[src/rtl/pc_fetch_sequencer.sv]
// Program counter and instruction-fetch sequencer: picks the next PC (jump > branch > PC+4),
// drives the instruction-memory request/ready handshake and hands one instruction at a time to IF/ID.
module pc_fetch_sequencer #(
    parameter int                ADDR_W       = 32,
    parameter logic [ADDR_W-1:0] RESET_VECTOR = '0
) (
    input  logic              Clk,
    input  logic              Reset,
    input  logic              Stall,
    input  logic              BranchTaken,
    input  logic [ADDR_W-1:0] BranchTarget,
    input  logic              Jump,
    input  logic [ADDR_W-1:0] JumpTarget,
    output logic              ImemReq,
    output logic [ADDR_W-1:0] ImemAddr,
    input  logic              ImemReady,
    input  logic [31:0]       ImemData,
    output logic [ADDR_W-1:0] PCResult,
    output logic              InstrValid,
    output logic [31:0]       Instr,
    output logic [ADDR_W-1:0] InstrPC
);

    typedef enum logic [1:0] {
        BOOT    = 2'd0,
        FETCH   = 2'd1,
        DELIVER = 2'd2
    } state_t;

    state_t            state;
    state_t            state_next;
    logic [ADDR_W-1:0] pc;
    logic [31:0]       instr;
    logic [ADDR_W-1:0] instr_pc;
    logic              instr_valid;
    logic              pend_valid;
    logic [ADDR_W-1:0] pend_target;

    logic              redirect;
    logic [ADDR_W-1:0] redirect_target;
    logic              discard_fetch;

    // Jump wins over branch; targets are always word aligned.
    assign redirect        = Jump | BranchTaken;
    assign redirect_target = (Jump ? JumpTarget : BranchTarget) & ~ADDR_W'(3);
    assign discard_fetch   = pend_valid | redirect;

    always_ff @(posedge Clk) begin
        if (Reset) begin
            state <= BOOT;
        end else begin
            state <= state_next;
        end
    end

    always_comb begin
        state_next = state;
        case (state)
            BOOT:    state_next = FETCH;
            FETCH:   if (ImemReady && !discard_fetch) state_next = DELIVER;
            DELIVER: if (redirect || !Stall) state_next = FETCH;
            default: state_next = BOOT;
        endcase
    end

    always_comb begin
        ImemReq    = (state == FETCH);
        ImemAddr   = pc;
        PCResult   = pc;
        InstrValid = instr_valid;
        Instr      = instr;
        InstrPC    = instr_pc;
    end

    // A redirect seen mid-request is parked in pend_target so the outstanding address stays stable;
    // the word that eventually returns for that request is dropped.
    always_ff @(posedge Clk) begin
        if (Reset) begin
            pc          <= RESET_VECTOR;
            instr       <= '0;
            instr_pc    <= '0;
            instr_valid <= 1'b0;
            pend_valid  <= 1'b0;
            pend_target <= '0;
        end else begin
            case (state)
                BOOT: begin
                    if (redirect) pc <= redirect_target;
                end
                FETCH: begin
                    if (ImemReady) begin
                        if (discard_fetch) begin
                            pc         <= redirect ? redirect_target : pend_target;
                            pend_valid <= 1'b0;
                        end else begin
                            instr       <= ImemData;
                            instr_pc    <= pc;
                            instr_valid <= 1'b1;
                            pc          <= pc + ADDR_W'(4);
                        end
                    end else if (redirect) begin
                        pend_valid  <= 1'b1;
                        pend_target <= redirect_target;
                    end
                end
                DELIVER: begin
                    if (redirect) begin
                        pc          <= redirect_target;
                        instr_valid <= 1'b0;
                    end else if (!Stall) begin
                        instr_valid <= 1'b0;
                    end
                end
                default: begin
                    instr_valid <= 1'b0;
                end
            endcase
        end
    end

endmodule

[config.mk]
export PLATFORM = asap7
export DESIGN_NAME = pc_fetch_sequencer
export DESIGN_NICKNAME = d
export VERILOG_FILES = /design/src/rtl/pc_fetch_sequencer.sv
export SDC_FILE = /design/constraint.sdc
export NUM_CORES = 1
export LEC_CHECK = 0
export BUFFER_PORTS_ARGS = -buffer_cell BUFx2_ASAP7_75t_R
export CAP_MARGIN = 20
export CORE_ASPECT_RATIO = 0.7
export CORE_MARGIN = 3
export CORE_UTILIZATION = 50
export CORNER = TC
export CTS_BUF_LIST = BUFx8_ASAP7_75t_R
export CTS_CLUSTER_DIAMETER = 20
export CTS_CLUSTER_SIZE = 28
export DETAILED_ROUTE_END_ITERATION = 6
export PLACE_DENSITY = 0.77
export SLEW_MARGIN = 20
export SYNTH_ARGS = -nofsm -noshare
export SYNTH_HDL_FRONTEND = slang
export SYNTH_SLANG_ARGS = --single-unit
[constraint.sdc]
# times in ps, capacitances in fF
create_clock -name Clk -period 380 [get_ports Clk]
set_clock_uncertainty 15 [all_clocks]
set_input_delay 19 -clock Clk [delete_from_list [all_inputs] [get_ports Clk]]
set_output_delay 19 -clock Clk [all_outputs]
set_load 2 [all_outputs]
[asap7_excerpts/config.mk]
# From asap7/config.mk (excerpt)
# The design's config.mk overrides what is set with ?=.
export DONT_USE_CELLS          = *x1p*_ASAP7* *xp*_ASAP7*
export DONT_USE_CELLS          += SDF* ICG*
export MIN_ROUTING_LAYER       ?= M2
export MIN_CLK_ROUTING_LAYER   ?= M4
export MAX_ROUTING_LAYER       ?= M7
[asap7_excerpts/tech.lef]
# From asap7/lef/asap7_tech_1x_201209.lef (excerpt)
LAYER M1
  TYPE ROUTING ;
  DIRECTION VERTICAL ;
  PITCH 0.036 ;
  WIDTH 0.018 ;
END M1
LAYER M2
  TYPE ROUTING ;
  DIRECTION HORIZONTAL ;
  WIDTH 0.018 ;
  PITCH 0.045 0.036 ;
END M2
LAYER M3
  TYPE ROUTING ;
  DIRECTION VERTICAL ;
  PITCH 0.036 ;
  WIDTH 0.018 ;
END M3
LAYER M4
  TYPE ROUTING ;
  DIRECTION HORIZONTAL ;
  PITCH 0.048 ;
  WIDTH 0.024 ;
END M4
LAYER M5
  TYPE ROUTING ;
  DIRECTION VERTICAL ;
  PITCH 0.048 ;
  WIDTH 0.024 ;
END M5
LAYER M6
  TYPE ROUTING ;
  DIRECTION HORIZONTAL ;
  PITCH 0.064 ;
  WIDTH 0.032 ;
END M6
LAYER M7
  TYPE ROUTING ;
  DIRECTION VERTICAL ;
  PITCH 0.064 ;
  WIDTH 0.032 ;
  TYPE ROUTING ;
  DIRECTION VERTICAL ;
END M7
# From asap7/lef/asap7sc7p5t_28_R_1x_220121a.lef (excerpt)
SITE asap7sc7p5t
  CLASS CORE ;
  SIZE 0.054 BY 0.270 ;
END asap7sc7p5t
[asap7_excerpts/setRC.tcl]
# From asap7/setRC.tcl (excerpt)
# Resistance in kohm and capacitance in fF, per um of wire. Final timing uses extracted values instead.
set_layer_rc -layer M2 -resistance 4.62311E-02 -capacitance 1.84542E-01
set_layer_rc -layer M3 -resistance 3.63251E-02 -capacitance 1.53955E-01
set_layer_rc -layer M4 -resistance 2.03083E-02 -capacitance 1.89434E-01
set_layer_rc -layer M5 -resistance 1.93005E-02 -capacitance 1.71593E-01
set_layer_rc -layer M6 -resistance 1.18619E-02 -capacitance 1.76146E-01
set_layer_rc -layer M7 -resistance 1.25311E-02 -capacitance 1.47030E-01
set_wire_rc -signal -resistance 3.23151E-02 -capacitance 1.73323E-01
set_wire_rc -clock -resistance 5.13971E-02 -capacitance 1.44549E-01
[asap7_excerpts/cells.lib]
/* An excerpt, not the whole library; the values are those that the flow read. It holds, for a
   selection of cell families, the type with the most total area after synthesis (run 1). It also
   covers part of the worst setup path after synthesis (run 1). Some of that path's arcs have their
   delay table, with only the index points near the path's slews and loads. All files have the units
   and conditions of the first. Everything else is left out. */
/* asap7/lib/NLDM/asap7sc7p5t_AO_RVT_TT_nldm_211120.lib.gz */
library (asap7sc7p5t_AO_RVT_TT_nldm_211120) {
  delay_model : table_lookup;
  capacitive_load_unit (1,ff);
  leakage_power_unit : "1pW";
  time_unit : "1ps";
  voltage_unit : "1V";
  input_threshold_pct_fall : 50;
  input_threshold_pct_rise : 50;
  nom_temperature : 25;
  nom_voltage : 0.7;
  output_threshold_pct_fall : 50;
  output_threshold_pct_rise : 50;
  slew_lower_threshold_pct_fall : 10;
  slew_lower_threshold_pct_rise : 10;
  slew_upper_threshold_pct_fall : 90;
  slew_upper_threshold_pct_rise : 90;
  operating_conditions (PVT_0P7V_25C) {
    process : 1;
    temperature : 25;
    voltage : 0.7;
  }
  lu_table_template (delay_template_7x7_x1) {
    variable_1 : input_net_transition;
    variable_2 : total_output_net_capacitance;
  }
  cell (AOI21x1_ASAP7_75t_R) {
    area : 0.11664;
    pin (Y) {
      direction : output;
      function : "(!A1 * !B) + (!A2 * !B)";
      max_capacitance : 23.04;
      timing () {
        related_pin : "A2";
        timing_sense : negative_unate;
        timing_type : combinational;
        cell_rise (delay_template_7x7_x1) {
          index_1 ("10, 20");
          index_2 ("0.36, 0.72");
          values ( \
            "10.205, 11.6247", \
            "12.4691, 14.1163" \
          );
        }
      }
    }
    pin (A1) {
      direction : input;
      capacitance : 1.11252;
      rise_capacitance : 1.09883;
      fall_capacitance : 1.11252;
    }
    pin (A2) {
      direction : input;
      capacitance : 0.963289;
      rise_capacitance : 0.963289;
      fall_capacitance : 0.962465;
    }
    pin (B) {
      direction : input;
      capacitance : 1.13437;
      rise_capacitance : 1.13437;
      fall_capacitance : 1.1324;
    }
  }
}
/* asap7/lib/NLDM/asap7sc7p5t_INVBUF_RVT_TT_nldm_220122.lib.gz */
library (asap7sc7p5t_INVBUF_RVT_TT_nldm_211120) {
  lu_table_template (delay_template_7x7_x1) {
    variable_1 : input_net_transition;
    variable_2 : total_output_net_capacitance;
  }
  cell (BUFx2_ASAP7_75t_R) {
    area : 0.0729;
    leakage_power () {
      value : 136.426;
    }
    pin (Y) {
      direction : output;
      function : "A";
      max_capacitance : 92.16;
      timing () {
        related_pin : "A";
        timing_sense : positive_unate;
        timing_type : combinational;
        cell_fall (delay_template_7x7_x1) {
          index_1 ("20, 40, 80");
          index_2 ("2.88, 5.76, 11.52, 23.04");
          values ( \
            "26.8191, 32.0155, 41.7962, 60.6564", \
            "33.4216, 38.7057, 48.4234, 67.1997", \
            "42.5447, 48.1008, 57.9234, 76.8625" \
          );
        }
      }
    }
    pin (A) {
      direction : input;
      capacitance : 0.534279;
      rise_capacitance : 0.534279;
      fall_capacitance : 0.53423;
    }
  }
  cell (BUFx6f_ASAP7_75t_R) {
    area : 0.1458;
    pin (Y) {
      direction : output;
      function : "A";
      max_capacitance : 184.32;
      timing () {
        related_pin : "A";
        timing_sense : positive_unate;
        timing_type : combinational;
        cell_fall (delay_template_7x7_x1) {
          index_1 ("5, 10, 20, 40");
          index_2 ("2.88, 5.76");
          values ( \
            "15.8558, 18.1043", \
            "17.6858, 19.9362", \
            "21.2604, 23.4789", \
            "27.2737, 29.6023" \
          );
        }
      }
    }
    pin (A) {
      direction : input;
      capacitance : 1.20287;
      rise_capacitance : 1.20169;
      fall_capacitance : 1.20287;
    }
  }
  cell (INVx1_ASAP7_75t_R) {
    area : 0.04374;
    leakage_power () {
      value : 51.1588;
    }
    pin (Y) {
      direction : output;
      function : "!A";
      max_capacitance : 46.08;
    }
    pin (A) {
      direction : input;
      capacitance : 0.619928;
      rise_capacitance : 0.619928;
      fall_capacitance : 0.619647;
    }
  }
}
/* asap7/lib/NLDM/asap7sc7p5t_OA_RVT_TT_nldm_211120.lib.gz */
library (asap7sc7p5t_OA_RVT_TT_nldm_211120) {
  lu_table_template (delay_template_7x7_x1) {
    variable_1 : input_net_transition;
    variable_2 : total_output_net_capacitance;
  }
  cell (OA211x2_ASAP7_75t_R) {
    area : 0.11664;
    leakage_power () {
      value : 158.446;
    }
    pin (Y) {
      direction : output;
      function : "(A1 * B * C) + (A2 * B * C)";
      max_capacitance : 92.16;
    }
    pin (A1) {
      direction : input;
      capacitance : 0.488092;
      rise_capacitance : 0.483123;
      fall_capacitance : 0.488092;
    }
    pin (A2) {
      direction : input;
      capacitance : 0.516908;
      rise_capacitance : 0.516651;
      fall_capacitance : 0.516908;
    }
    pin (B) {
      direction : input;
      capacitance : 0.393812;
      rise_capacitance : 0.393812;
      fall_capacitance : 0.387549;
    }
    pin (C) {
      direction : input;
      capacitance : 0.404454;
      rise_capacitance : 0.404454;
      fall_capacitance : 0.395856;
    }
  }
  cell (OA21x2_ASAP7_75t_R) {
    area : 0.10206;
    pin (Y) {
      direction : output;
      function : "(A1 * B) + (A2 * B)";
      max_capacitance : 92.16;
      timing () {
        related_pin : "A1";
        timing_sense : positive_unate;
        timing_type : combinational;
        cell_rise (delay_template_7x7_x1) {
          index_1 ("5, 10, 20");
          index_2 ("1.44, 2.88");
          values ( \
            "21.0349, 24.7127", \
            "22.5516, 26.2269", \
            "25.8528, 29.4723" \
          );
        }
      }
    }
    pin (A1) {
      direction : input;
      capacitance : 0.554684;
      rise_capacitance : 0.547145;
      fall_capacitance : 0.554684;
    }
    pin (A2) {
      direction : input;
      capacitance : 0.584891;
      rise_capacitance : 0.583924;
      fall_capacitance : 0.584891;
    }
    pin (B) {
      direction : input;
      capacitance : 0.572654;
      rise_capacitance : 0.572654;
      fall_capacitance : 0.565111;
    }
  }
}
/* asap7/lib/NLDM/asap7sc7p5t_SEQ_RVT_TT_nldm_220123.lib */
library (asap7sc7p5t_SEQ_RVT_TT_nldm_220123) {
  lu_table_template (delay_template_7x7) {
    variable_1 : input_net_transition;
    variable_2 : total_output_net_capacitance;
  }
  cell (DFFHQNx1_ASAP7_75t_R) {
    area : 0.2916;
    leakage_power () {
      value : 229.737;
    }
    pin (QN) {
      direction : output;
      function : "IQN";
      max_capacitance : 46.08;
      timing () {
        related_pin : "CLK";
        timing_sense : non_unate;
        timing_type : rising_edge;
        cell_fall (delay_template_7x7) {
          index_1 ("5, 10");
          index_2 ("2.88, 5.76");
          values ( \
            "58.9449, 71.3712", \
            "60.6831, 73.1098" \
          );
        }
      }
    }
    pin (CLK) {
      direction : input;
      capacitance : 0.474736;
      rise_capacitance : 0.474467;
      fall_capacitance : 0.474736;
    }
    pin (D) {
      direction : input;
      capacitance : 0.558822;
      rise_capacitance : 0.558822;
      fall_capacitance : 0.555706;
    }
    ff (IQN,IQNN) {
      clocked_on : "CLK";
      next_state : "!D";
    }
  }
}
/* asap7/lib/NLDM/asap7sc7p5t_SIMPLE_RVT_TT_nldm_211120.lib.gz */
library (asap7sc7p5t_SIMPLE_RVT_TT_nldm_211120) {
  lu_table_template (delay_template_7x7_x1) {
    variable_1 : input_net_transition;
    variable_2 : total_output_net_capacitance;
  }
  cell (NAND2x1_ASAP7_75t_R) {
    area : 0.08748;
    leakage_power () {
      value : 91.2355;
    }
    pin (Y) {
      direction : output;
      function : "(!A) + (!B)";
      max_capacitance : 46.08;
    }
    pin (A) {
      direction : input;
      capacitance : 0.990183;
      rise_capacitance : 0.990183;
      fall_capacitance : 0.953971;
    }
    pin (B) {
      direction : input;
      capacitance : 0.990331;
      rise_capacitance : 0.988843;
      fall_capacitance : 0.990331;
    }
  }
  cell (OR3x1_ASAP7_75t_R) {
    area : 0.08748;
    pin (Y) {
      direction : output;
      function : "(A) + (B) + (C)";
      max_capacitance : 46.08;
      timing () {
        related_pin : "A";
        timing_sense : positive_unate;
        timing_type : combinational;
        cell_fall (delay_template_7x7_x1) {
          index_1 ("5, 10, 20, 40");
          index_2 ("0.72, 1.44, 2.88");
          values ( \
            "25.7458, 29.3404, 35.2803", \
            "26.7856, 30.3813, 36.3023", \
            "29.6559, 33.2429, 39.1567", \
            "35.1281, 38.7962, 44.7739" \
          );
        }
      }
    }
    pin (A) {
      direction : input;
      capacitance : 0.591509;
      rise_capacitance : 0.591509;
      fall_capacitance : 0.589412;
    }
    pin (B) {
      direction : input;
      capacitance : 0.553062;
      rise_capacitance : 0.541743;
      fall_capacitance : 0.553062;
    }
    pin (C) {
      direction : input;
      capacitance : 0.553348;
      rise_capacitance : 0.540973;
      fall_capacitance : 0.553348;
    }
  }
  cell (OR5x1_ASAP7_75t_R) {
    area : 0.11664;
    pin (Y) {
      direction : output;
      function : "(A) + (B) + (C) + (D) + (E)";
      max_capacitance : 46.08;
      timing () {
        related_pin : "E";
        timing_sense : positive_unate;
        timing_type : combinational;
        cell_fall (delay_template_7x7_x1) {
          index_1 ("10, 20, 40");
          index_2 ("0.72, 1.44");
          values ( \
            "46.5301, 51.051", \
            "48.4148, 52.9409", \
            "51.6454, 56.1852" \
          );
        }
      }
    }
    pin (A) {
      direction : input;
      capacitance : 0.516661;
      rise_capacitance : 0.516661;
      fall_capacitance : 0.515297;
    }
    pin (B) {
      direction : input;
      capacitance : 0.469667;
      rise_capacitance : 0.458156;
      fall_capacitance : 0.469667;
    }
    pin (C) {
      direction : input;
      capacitance : 0.468006;
      rise_capacitance : 0.456165;
      fall_capacitance : 0.468006;
    }
    pin (D) {
      direction : input;
      capacitance : 0.468636;
      rise_capacitance : 0.457041;
      fall_capacitance : 0.468636;
    }
    pin (E) {
      direction : input;
      capacitance : 0.505944;
      rise_capacitance : 0.493509;
      fall_capacitance : 0.505944;
    }
  }
}
=== Use of the excerpt's cells after synthesis (run 1) ===
{| class="wikitable"
|+ Cells by type
! cell type !! number !! area of all instances (um^2)
|-
| DFFHQNx1 || 132 || 38.491
|-
| OA211x2 || 102 || 11.897
|-
| BUFx2 || 109 || 7.946
|-
| INVx1 || 117 || 5.118
|-
| NAND2x1 || 58 || 5.074
|-
| AOI21x1 || 33 || 3.849
|-
| OA21x2 || 32 || 3.266
|-
| OR3x1 || 28 || 2.449
|-
| OR5x1 || 21 || 2.449
|-
| BUFx6f || 3 || 0.437
|-
| other types (22) || 228 || 25.602
|-
| total || 863 || 106.580
|}

=== Worst setup path after synthesis (run 1), arc by arc ===
No wires, ideal clock.

* Kind: reg2reg
* Launch clock arrival: 0.0 ps

{| class="wikitable"
|+ Arc by arc
! cell type !! arc !! edges !! input transition (ps) !! fanout !! load capacitance (fF) !! arc delay (ps)
|-
| DFFHQNx1 || CLK to QN || rise to fall || 0.0 || 7 || 4.78 || 65.4
|-
| OR4x1 || A to Y || fall to fall || 46.9 || 1 || 1.20 || 44.9
|-
| BUFx6f || A to Y || fall to fall || 18.0 || 8 || 5.50 || 22.6
|-
| OR3x1 || A to Y || fall to fall || 11.1 || 3 || 2.28 || 34.2
|-
| BUFx2 || A to Y || fall to fall || 22.3 || 10 || 6.97 || 34.8
|-
| OR5x1 || E to Y || fall to fall || 27.7 || 1 || 0.96 || 51.2
|-
| AOI21x1 || A2 to Y || fall to rise || 18.1 || 1 || 0.55 || 12.9
|-
| OA21x2 || A1 to Y || rise to rise || 18.4 || 1 || 0.56 || 23.1
|}

* Arrival time: 288.9 ps
* Required time: 347.2 ps
* Slack: 58.2 ps

==> results.md, run 1 <==
- Status: complete, no violations
- Synth Flop Type: DFFHQNx1
- Launch point of the worst reg-to-reg path: state[0]
- DR vias: between 9,000 and 10,000
- Most used cell, CP: OA211x2
- Clock Latency Late Sink: 64 ps
- First DRT Iteration DRCs: 242
- R2R cell count: 5
- DR WL/cell: 2.55 um
- Maximum VDD drop: around 0.0036 V
- WL final: between 3000 and 4000 um
- Critical Path Fanout Max: 16
- Synth area leaders: DFFHQNx1 (36%), OA211x2 (11%), BUFx2 (7.5%), INVx1 (4.8%), NAND2x1 (4.8%)
- WS Path Type: flip-flop to flip-flop
- Cell taking the most area after synthesis: DFFHQNx1
- Worst slack at placement: between 50 and 60 ps
- Die width: roughly 23 um
- Inst Count DP: 1,106
- Cell Count, Final, Fillers Out: roughly 1,300
- Gr usage total: 8.78%
- TNS Setup: 0 ps
- CP arrival: 365 ps
- Worst-case clock buffer depth: 2
- Synthesis-stage register bit count: roughly 130
- Critical Path RT: ~410 ps
- R2r endpoint: ImemAddr[7]
- Leak: 125 nW
- Diodes inserted: 0
- Pwr Total: 1.07 mW
- Port Buffer Count: 227
- Final min period: 338 ps
- Nets: 1,262
- Top Ports: between 200 and 250
- Critical path startpoint: state[0]
- Hold WC Path Type: input pin to flip-flop
- Worst slew pin tran: 203 ps
- CP startpoint kind: flip-flop
- Initial Util: a little over 50%
- WHS: 3.01 ps
- Crit path to: ImemAddr[7]
- CP Cell Sequence: BUFx3 -> OR3x1 -> OA211x2 -> OA211x2 -> AOI211x1
- Relative slew slack: 36.7%
- First-pass detailed-route iteration total: 4
- Yosys warnings: 1
- CP endpoint kind: flip-flop
- Die Y: 18.2 um
- CP max stage delay: about 70 ps
- Via density: 7.34
- Slowest CP cell: OR3x1
- Commonest cells post-synth: DFFHQNx1 (132), INVx1 (117), BUFx2 (109)
- Syn Nets: 965
- Area Overhead vs Synth: 26.1%
- Post-route setup slack: 42.5 ps
- Final setup fails: 0
- Ys async rst share: 0%
- Global-route wire length before repair: 4720 um
- Post-synthesis cell count: about 860
- Register area share after synthesis: 36.1%
- Routed Antenna Nets: 0
- Root Buffer: BUFx8
- DRC errors left: 0
- Post-layout util: approximately two thirds
- Core ar.: 207 sq um
- Final Max Tran Viols: 0
- Dpl cell area: between 100 and 150 sq um
- CTS tree: done
- Synth Cell Area: 107 sq um
- Yosys cell types: 32
- Count of final hold-check violations: 0
- FMAX: 2960 MHz
- Top-area cell type share of the netlist area: between 30% and 40%
- Top-count cell post-synth: DFFHQNx1
- Die area: 427 sq um
- Final instance area: approximately 130 sq um
- R2R Setup Slk: 42 ps
- Reg clk slew, reported paths: 17 ps
- Cell row count: 44
- GRT overflow: 0
- Largest net degree at the start of global routing: 76
- Max-cap violation count: 0
- H-tree lvl count: 4
- RSZ-0062 raised after global routing: no
- Syn avg cell area: 0.123 sq um
- Final estimated routing congestion in global placement: 0.566
- Clock buffer count from CTS: 17
- # Post-CTS Setup Buffers: 0
- Clock sinks: 132
- Vias in the first global route: 8,109
- Share of layout cells above drive strength 1: 55.8%
- Power Dens Cells: 7930 mW/mm^2
- Final Cycle Share: between 80% and 90%
- Detailed placement HPWL: 2390 um
[registers in the layout, summed over array words and instances, names as in the netlist]
name and count:
pend_valid 1, InstrValid 1, ImemAddr 32, pend_target 32, state 2, Instr 32, InstrPC 32
[area by class of cell]
cell class                 count  area [sq um]
multi-input combinational    502          54.6
clock buffer                  17          2.97
sequential                   132          38.5
tap                           88          2.57
inverter                     117          5.13
timing repair buffer         390          29.4
fill                        1021          72.1
clock inverter                15          1.33
[logic make-up after synthesis]
| logic type | Yosys count | share of synthesized area [%] |
|---|---|---|
| AOI/OAI and AO/OA | 261 | 30.0 |
| and+or+nand+nor | 237 | 20.6 |
| buffers and inverters | 229 | 12.7 |
| DFF | 132 | 36.1 |
| xor gates and xnor gates | 4 | 0.616 |
[power by group]
| group | leakage [nW] | internal, mW | total (mW) | switching (mW) |
|---|---|---|---|---|
| sequential | 29.4 | 0.444 | 0.462 | 0.0184 |
| combinational | 89.7 | 0.122 | 0.251 | 0.129 |
| clock | 5.62 | 0.171 | 0.352 | 0.182 |
[critical path: cells and delay by family, from the launching register on]
family	cells	cell delay (ps)
compound gates	3	114
buf+inv	1	40
flops	1	70
simple gates	1	70
[worst min path at each step]
stage                           from  cells past startpoint         endpoint
floorplan           BranchTarget[31]                      2  pend_target[31]
global placement    BranchTarget[15]                      3  pend_target[15]
detailed placement  BranchTarget[17]                      3  pend_target[17]
CTS                   JumpTarget[27]                      5  pend_target[27]
global route          JumpTarget[20]                      5  pend_target[20]
finish                JumpTarget[17]                      5  pend_target[17]
[layer usage]
layer | vias up | GRT usage (%) | wire [um]
M1 | 3538 | - | -
M3 | 749 | 14.8 | 1290
M7 | - | 0 | 0
M4 | 126 | 5.97 | 558
M5 | 2 | 2.59 | 172
M6 | 2 | 0 | 0
M2 | 4843 | 19.7 | 1200
[layout by cell type, fill, tap and decap left out, types with 3 or more instances in the layout]
master      n
INVx4       4
NOR3x1      3
NAND2x1    58
OR4x1      21
OA31x2      3
BUFx6f      4
OR3x1      28
OA22x2      3
OA211x2   102
INVx1     116
OR2x2      38
AOI211x1   28
AOI21x1    33
OA21x2     32
AND4x1      3
AO21x1     28
AOI221x1    6
INVx5       3
OAI22x1     5
OAI21x1    12
INVx6       3
INVx2       4
AND2x2     50
BUFx8      17
OR5x1      21
AO32x1      3
NOR2x1     10
AND3x1      5
BUFx2     350
BUFx3      35
DFFHQNx1  132
[what timing repair did]
action	in CTS	in global routing
hold buffers	123	0
gates resized for setup	0	0
setup endpoints to repair	0	0
endpoints found under the hold margin	67	0
Power figures use the tool's default switching activity.
==> inputs of run 2 (changes only) <==
Settings changed: CELL_PAD_IN_SITES_DETAIL_PLACEMENT set to 0, CELL_PAD_IN_SITES_GLOBAL_PLACEMENT set to 1, CORE_UTILIZATION 50 to 42, CTS_CLUSTER_SIZE 28 to 14, HOLD_SLACK_MARGIN set to 12.0, PLACE_DENSITY 0.77 to not set, PLACE_DENSITY_LB_ADDON set to 0.1.
==> run 2 against run 1 <==
Net effect:
- worst setup slack lost 16 ps
- non-clock buffer count is 55 higher
- first-iteration DRC count rose by 4.5%
- flip-flop and latch count unchanged
==> results.md, run 2 (synthesized netlist as in run 1, its figures left out) <==
- Status: complete, no violations
- CP max stage delay: 77 ps
- CP arrival: 390 ps
- Vias in the first global route: around 8,300
- DR WL/cell: ~2.5 um
- Critical Path RT: 416 ps
- Port Buffer Count: 227
- Launch point of the worst reg-to-reg path: state[1]
- # Post-CTS Setup Buffers: 0
- Hold_sp: Reset
- R2R Setup Slk: 26 ps
- Commonest non-fill, non-tap cell in the layout: BUFx2
- Clock sinks: 132
- Most used cell, CP: BUFx2
- First DRT Iteration DRCs: 253
- Gr usage total: roughly 8.0%
- Sequential cell area: 38.5 sq um
- Cell row count: 48
- Power Dens Cells: 7680 mW/mm^2
- Critical Path Fanout Max: 15
- Nets: 1,317
- Maximum VDD drop: 0.00273 V
- Final Max Tran Viols: 0
- Psw: 0.311 mW
- Detailed placement HPWL: 2440 um
- Final min period: 354 ps
- WP depth: 7
- Sequential share of power: 43.5%
- Initial Util: between 40% and 50%
- Hold WC Path Type: input pin to flip-flop
- Worst-case clock buffer depth: 2
- FMAX: 2820 MHz
- R2R cell count: 7
- Die area: 484 sq um
- CP Cell Sequence: INVx2 -> OR4x1 -> INVx1 -> OA211x2 -> BUFx2 -> AOI211x1 -> BUFx2
- WL M4: around 420 um
- R2r endpoint: pend_target[7]
- WHS Path Cells: 4
- RSZ-0062 raised after global routing: no
- Area of the multi-input gates: 54.6 sq um
- H-tree lvl count: 4
- Worst slew pin tran: approximately 130 ps
- Filler cell count: 1,363
- WL final: 3280 um
- Hold Path Sink: ImemAddr[18]
- GRT overflow: 0
- DR WL M3: 1300 um
- Diodes inserted: 0
- CP startpoint kind: flip-flop
- Reg clk slew, reported paths: 16 ps
- Via density: 6.97
- Die Y: 19.3 um
- Largest net degree at the start of global routing: between 60 and 70
- Clock buffer count from CTS: 17
- Slowest CP cell: DFFHQNx1
- Wire length on M2: ~1300 um
- Final estimated routing congestion in global placement: 0.547
- Commonest non-fill, non-tap cells in the layout: BUFx2 (406), DFFHQNx1 (132), INVx1 (119)
- Pwr Total: 1.06 mW
- Core ar.: 246 sq um
- DRC errors left: 0
- DR vias: 9,224
- Count of final hold-check violations: 0
- Final setup fails: 0
- Relative slew slack: 58.5%
- CP endpoint kind: flip-flop
- Clock Latency Late Sink: 63 ps
- Global-route wire length before repair: 4790 um
- Int Pwr: 0.752 mW
- Share of layout cells above drive strength 1: 57.6%
- Final Cycle Share: 93.2%
- Crit path max-delay family: buffers and inverters
- Routed Antenna Nets: 0
- Leak: about 130 nW
- Area Overhead vs Synth: 29.9%
- Comb pwr share: 24.3%
- Top Ports: 232
- Max-cap violation count: 0
- First-pass detailed-route iteration total: 4
- Root Buffer: BUFx8
- TNS Setup: 0 ps
- CP bufs+invs: 4
- Clk pwr share: about a third
- Switching share of total power: between 20% and 30%
- WS Path Type: flip-flop to flip-flop
- CTS tree: done
- Die width: 25.0 um
run 2: changes by cell type in the layout (fill, tap and decap cells not counted), sizes merged:
cell / change
INV: -2
BUF: +57
run 2: area by class of cell:
type / instances / area share [%]
multi-input cells: 502 / 39.4
flip-flops and latches: 132 / 27.8
repair buffers: 445 / 24.0
inverters: 117 / 3.72
clock buffers: 19 / 2.40
well taps: 96 / 2.02
clock inverters: 13 / 0.600
run 2: worst max-delay path by stage:
stage | startpoint | end | slack, ps
after floorplan | ImemAddr[2] | ImemAddr[18] | 58
after global placement | state[1] | ImemAddr[7] | 28
after detailed placement | state[1] | ImemAddr[7] | 25
after CTS | state[1] | pend_target[2] | 15
after global routing | state[1] | pend_target[24] | 19
final | state[1] | pend_target[7] | 26
run 2: power by group through the flow:
stage	Clock (mW)	Combinational, mW	Sequential [mW]
global placement	0	0.226	0.476
floorplan	0	0.167	0.472
detailed placement	0	0.226	0.476
CTS	0.347	0.260	0.463
global route	0.360	0.273	0.464
finish	0.342	0.259	0.463
run 2: timing repair:
action,CTS,global route
setup endpoints to repair,0,3
gates resized for setup,0,1
hold buffers,179,0
endpoints found under the hold margin,90,0
run 2: worst min-delay path, stage by stage:
cell,delay (ps)
BUFx2,14
BUFx2,20
INVx2,23
OA21x2,27
run 2: through the flow:
step                      cells  util [%]  worst slack (ps)  instance area [sq um]  hold slack, ps
final                      1324      56.2              26.0                    138            14.6
after global routing       1324      56.2              19.0                    138            14.5
after CTS                  1324      56.2              15.0                    138            12.5
after detailed placement   1113      49.2              25.4                    121            41.6
after global placement     1113      49.2              28.3                    121            41.3
after floorplan             863         -              58.2                    107            20.5
run 2: routing by layer:
layer	GRT usage, %	part of all wire [%]	vias up
M1	-	-	3648
M7	0	0	-
M4	4.24	13	174
M6	0	0	0
M2	18.0	39	4818
M3	13.2	40	584
M5	4.00	9.0	0
==> inputs of run 3 (changes only) <==
Settings changed: ABC_AREA set to 1, PLACE_DENSITY set to 0.87, PLACE_DENSITY_LB_ADDON 0.1 to not set.
==> run 3 against run 2 <==
Net effect:
- final area up 6.4%
- wire length increased by 3.5%
- count of clock-buffer cells in the layout increased by 5
- power increased by 9.3%
- flip-flop and latch count stayed put
- core utilization fell by 1.4 points
- non-clock buffer count decreased by 40
- critical path type unchanged
- largest power group unchanged
==> results.md, run 3 <==
- Status: complete, no violations
- Nets: 1,442
- WHS: 15.2 ps
- Via density: between 6 and 7
- Critical Path RT: 423 ps
- Cell row count: 50
- Top-area cell type share of the netlist area: 32.7%
- DR vias: ~10,000
- Core ar.: 269 sq um
- Relative slew slack: 39.6%
- CP endpoint kind: flip-flop
- Syn avg cell area: approximately 0.12 sq um
- WL final: 3400 um
- Commonest non-fill, non-tap cell in the layout: BUFx2
- Count of final hold-check violations: 0
- Top-count cell post-synth: OA21x2
- DRC errors left: 0
- GRT overflow: 0
- Yosys cell types: 32
- Simple-Gate Fraction of Synth Area: roughly 23%
- Worst slew pin tran: between 150 and 200 ps
- Slowest CP cell: DFFHQNx1
- Syn Nets: 1,114
- First DRT Iteration DRCs: 156
- Hold_sp: JumpTarget[3]
- CP startpoint kind: flip-flop
- Final setup fails: 0
- Critical Path Fanout Max: 31
- Worst slack at placement: between 15 and 20 ps
- CTS tree: done
- Power Dens Cells: about 8000 mW/mm^2
- Initial Util: 43.7%
- Clock Latency Late Sink: ~66 ps
- CP arrival: 399 ps
- Gr usage total: 7.70%
- Global-route wire length before repair: 5030 um
- Detailed placement HPWL: 2490 um
- Routed Antenna Nets: 0
- Register area share after synthesis: 32.7%
- WS Path Type: flip-flop to flip-flop
- FMAX: 2810 MHz
- Reg clk slew, reported paths: 16 ps
- Max-cap violation count: 0
- CP max stage delay: 73 ps
- Commonest non-fill, non-tap cells in the layout: BUFx2 (390), OA21x2 (156), DFFHQNx1 (132)
- Port Buffer Count: 227
- Area Overhead vs Synth: 25.2%
- Commonest cells post-synth: OA21x2 (156), INVx1 (133), DFFHQNx1 (132)
- Maximum VDD drop: 0.00246 V
- Diodes inserted: 0
- TNS Setup: 0 ps
- Synthesis-stage register bit count: around 130
- Xor/xnor share of the synthesized area: less than 1%
- Final estimated routing congestion in global placement: 0.547
- DR WL/cell: 2.34 um
- Hold WC Path Type: input pin to flip-flop
- Root Buffer: BUFx8
- Synth Flop Type: DFFHQNx1
- Post-synthesis cell count: 1,012
- Clock sinks: 132
- RSZ-0062 raised after global routing: no
- Die area: 520 sq um
- Synth Cell Area: 118 sq um
- Die Y: roughly 20 um
- Final Cycle Share: a little over 90%
- Cell taking the most area after synthesis: DFFHQNx1
- First-pass detailed-route iteration total: 4
- Adder-cell share of the synthesized area: 0%
- Largest family of logic cells by synthesized area: compound AO/OA/AOI/OAI gates
- Top Ports: 232
- Filler cell count: 1,497
- Final min period: 356 ps
- Leak: 131 nW
- Pwr Total: 1.16 mW
- CP Cell Sequence: INVx2 -> NAND2x2 -> BUFx3 -> NOR2x1 -> INVx3 -> NAND2x1 -> OA211x2
- Worst-case clock buffer depth: 2
- Launch point of the worst reg-to-reg path: state[0]
- Post-route setup slack: 24.3 ps
- H-tree lvl count: 4
- Inst Count DP: about 1,300
- Dpl cell area: 131 sq um
- Compound-Gate Fraction of Synth Area: between 30% and 40%
- Final Max Tran Viols: 0
- Synth area leaders: DFFHQNx1 (33%), OA21x2 (14%), AO21x1 (7.6%), NAND2x1 (7.1%), AOI21x1 (6.5%)
- Die width: 26.0 um
- Final instance area: 147 sq um
- Yosys warnings: 1
- Largest net degree at the start of global routing: between 50 and 60
- Ys async rst share: 0%
- Clock buffer count from CTS: 17
- Critical path startpoint: state[0]
- Post-layout util: a little over half
- Vias in the first global route: 8,869
- Cell Count, Final, Fillers Out: 1,453
- Share of layout cells above drive strength 1: 49.4%
-- run 3: cell count changes after synthesis, sizes merged, moves of 21 or more --
cell / before / now
OA21: 32 / 156
OR2: 38 / 1
OR4: 21 / 0
NOR2: 10 / 86
AOI211: 28 / 4
OA211: 102 / 1
OR5: 21 / 0
NAND2: 58 / 102
AOI21: 33 / 66
INV: 117 / 140
AO21: 28 / 102
-- run 3: final cells by class --
type | count | area, sq um | area share (%)
well taps | 100 | 2.92 | 1.98
inverters | 140 | 6.28 | 4.27
clock inverters | 8 | 0.554 | 0.376
clock buffers | 24 | 4.20 | 2.85
multi-input cells | 644 | 64.9 | 44.0
flip-flops and latches | 132 | 38.5 | 26.1
repair buffers | 405 | 30.0 | 20.4
-- run 3: path summary, 6_finish.rpt --
kind | end | slack [ps] | cells past startpoint
worst min-delay path | ImemAddr[3] | 15 | 6
worst max-delay path | pend_target[31] | 24 | 7
worst max register to register | pend_target[31] | 24 | 7
worst min register to register | pend_target[4] | 43 | 1
-- run 3: cell families (layout without fill, tap and decap cells) --
| family | Yosys count | count (layout) |
|---|---|---|
| XOR/XNOR | 4 | 4 |
| buffers and inverters | 236 | 577 |
| AO/OA/AOI/OAI | 358 | 358 |
| AND/OR/NAND/NOR | 282 | 282 |
| flip-flops | 132 | 132 |
-- run 3: worst max-delay path, delay by kind of cell (launching register included) --
family / cells / cell delay [ps]
AND/OR/NAND/NOR: 3 / 84
buffers and inverters: 3 / 125
AO/OA/AOI/OAI: 1 / 40
flip-flops: 1 / 73
-- run 3: where the power goes --
part / switching, mW / internal [mW]
registers: 0.0254 / 0.449
logic: 0.165 / 0.143
clock network: 0.161 / 0.219
-- run 3: repair_timing --
action	4_1_cts	5_1_grt
gates resized for setup	0	1
hold endpoints to repair	93	0
endpoints found under the setup margin	0	1
hold buffers	163	0
setup buffers	0	0
-- run 3: routing by layer --
metal | GRT usage [%] | vias to the layer above | routed length [um]
M1 | - | 3897 | -
M2 | 17.3 | 5136 | 1330
M3 | 13.4 | 534 | 1420
M4 | 3.68 | 156 | 407
M5 | 3.57 | 2 | 239
M6 | 0 | 0 | 0
M7 | 0 | - | 0
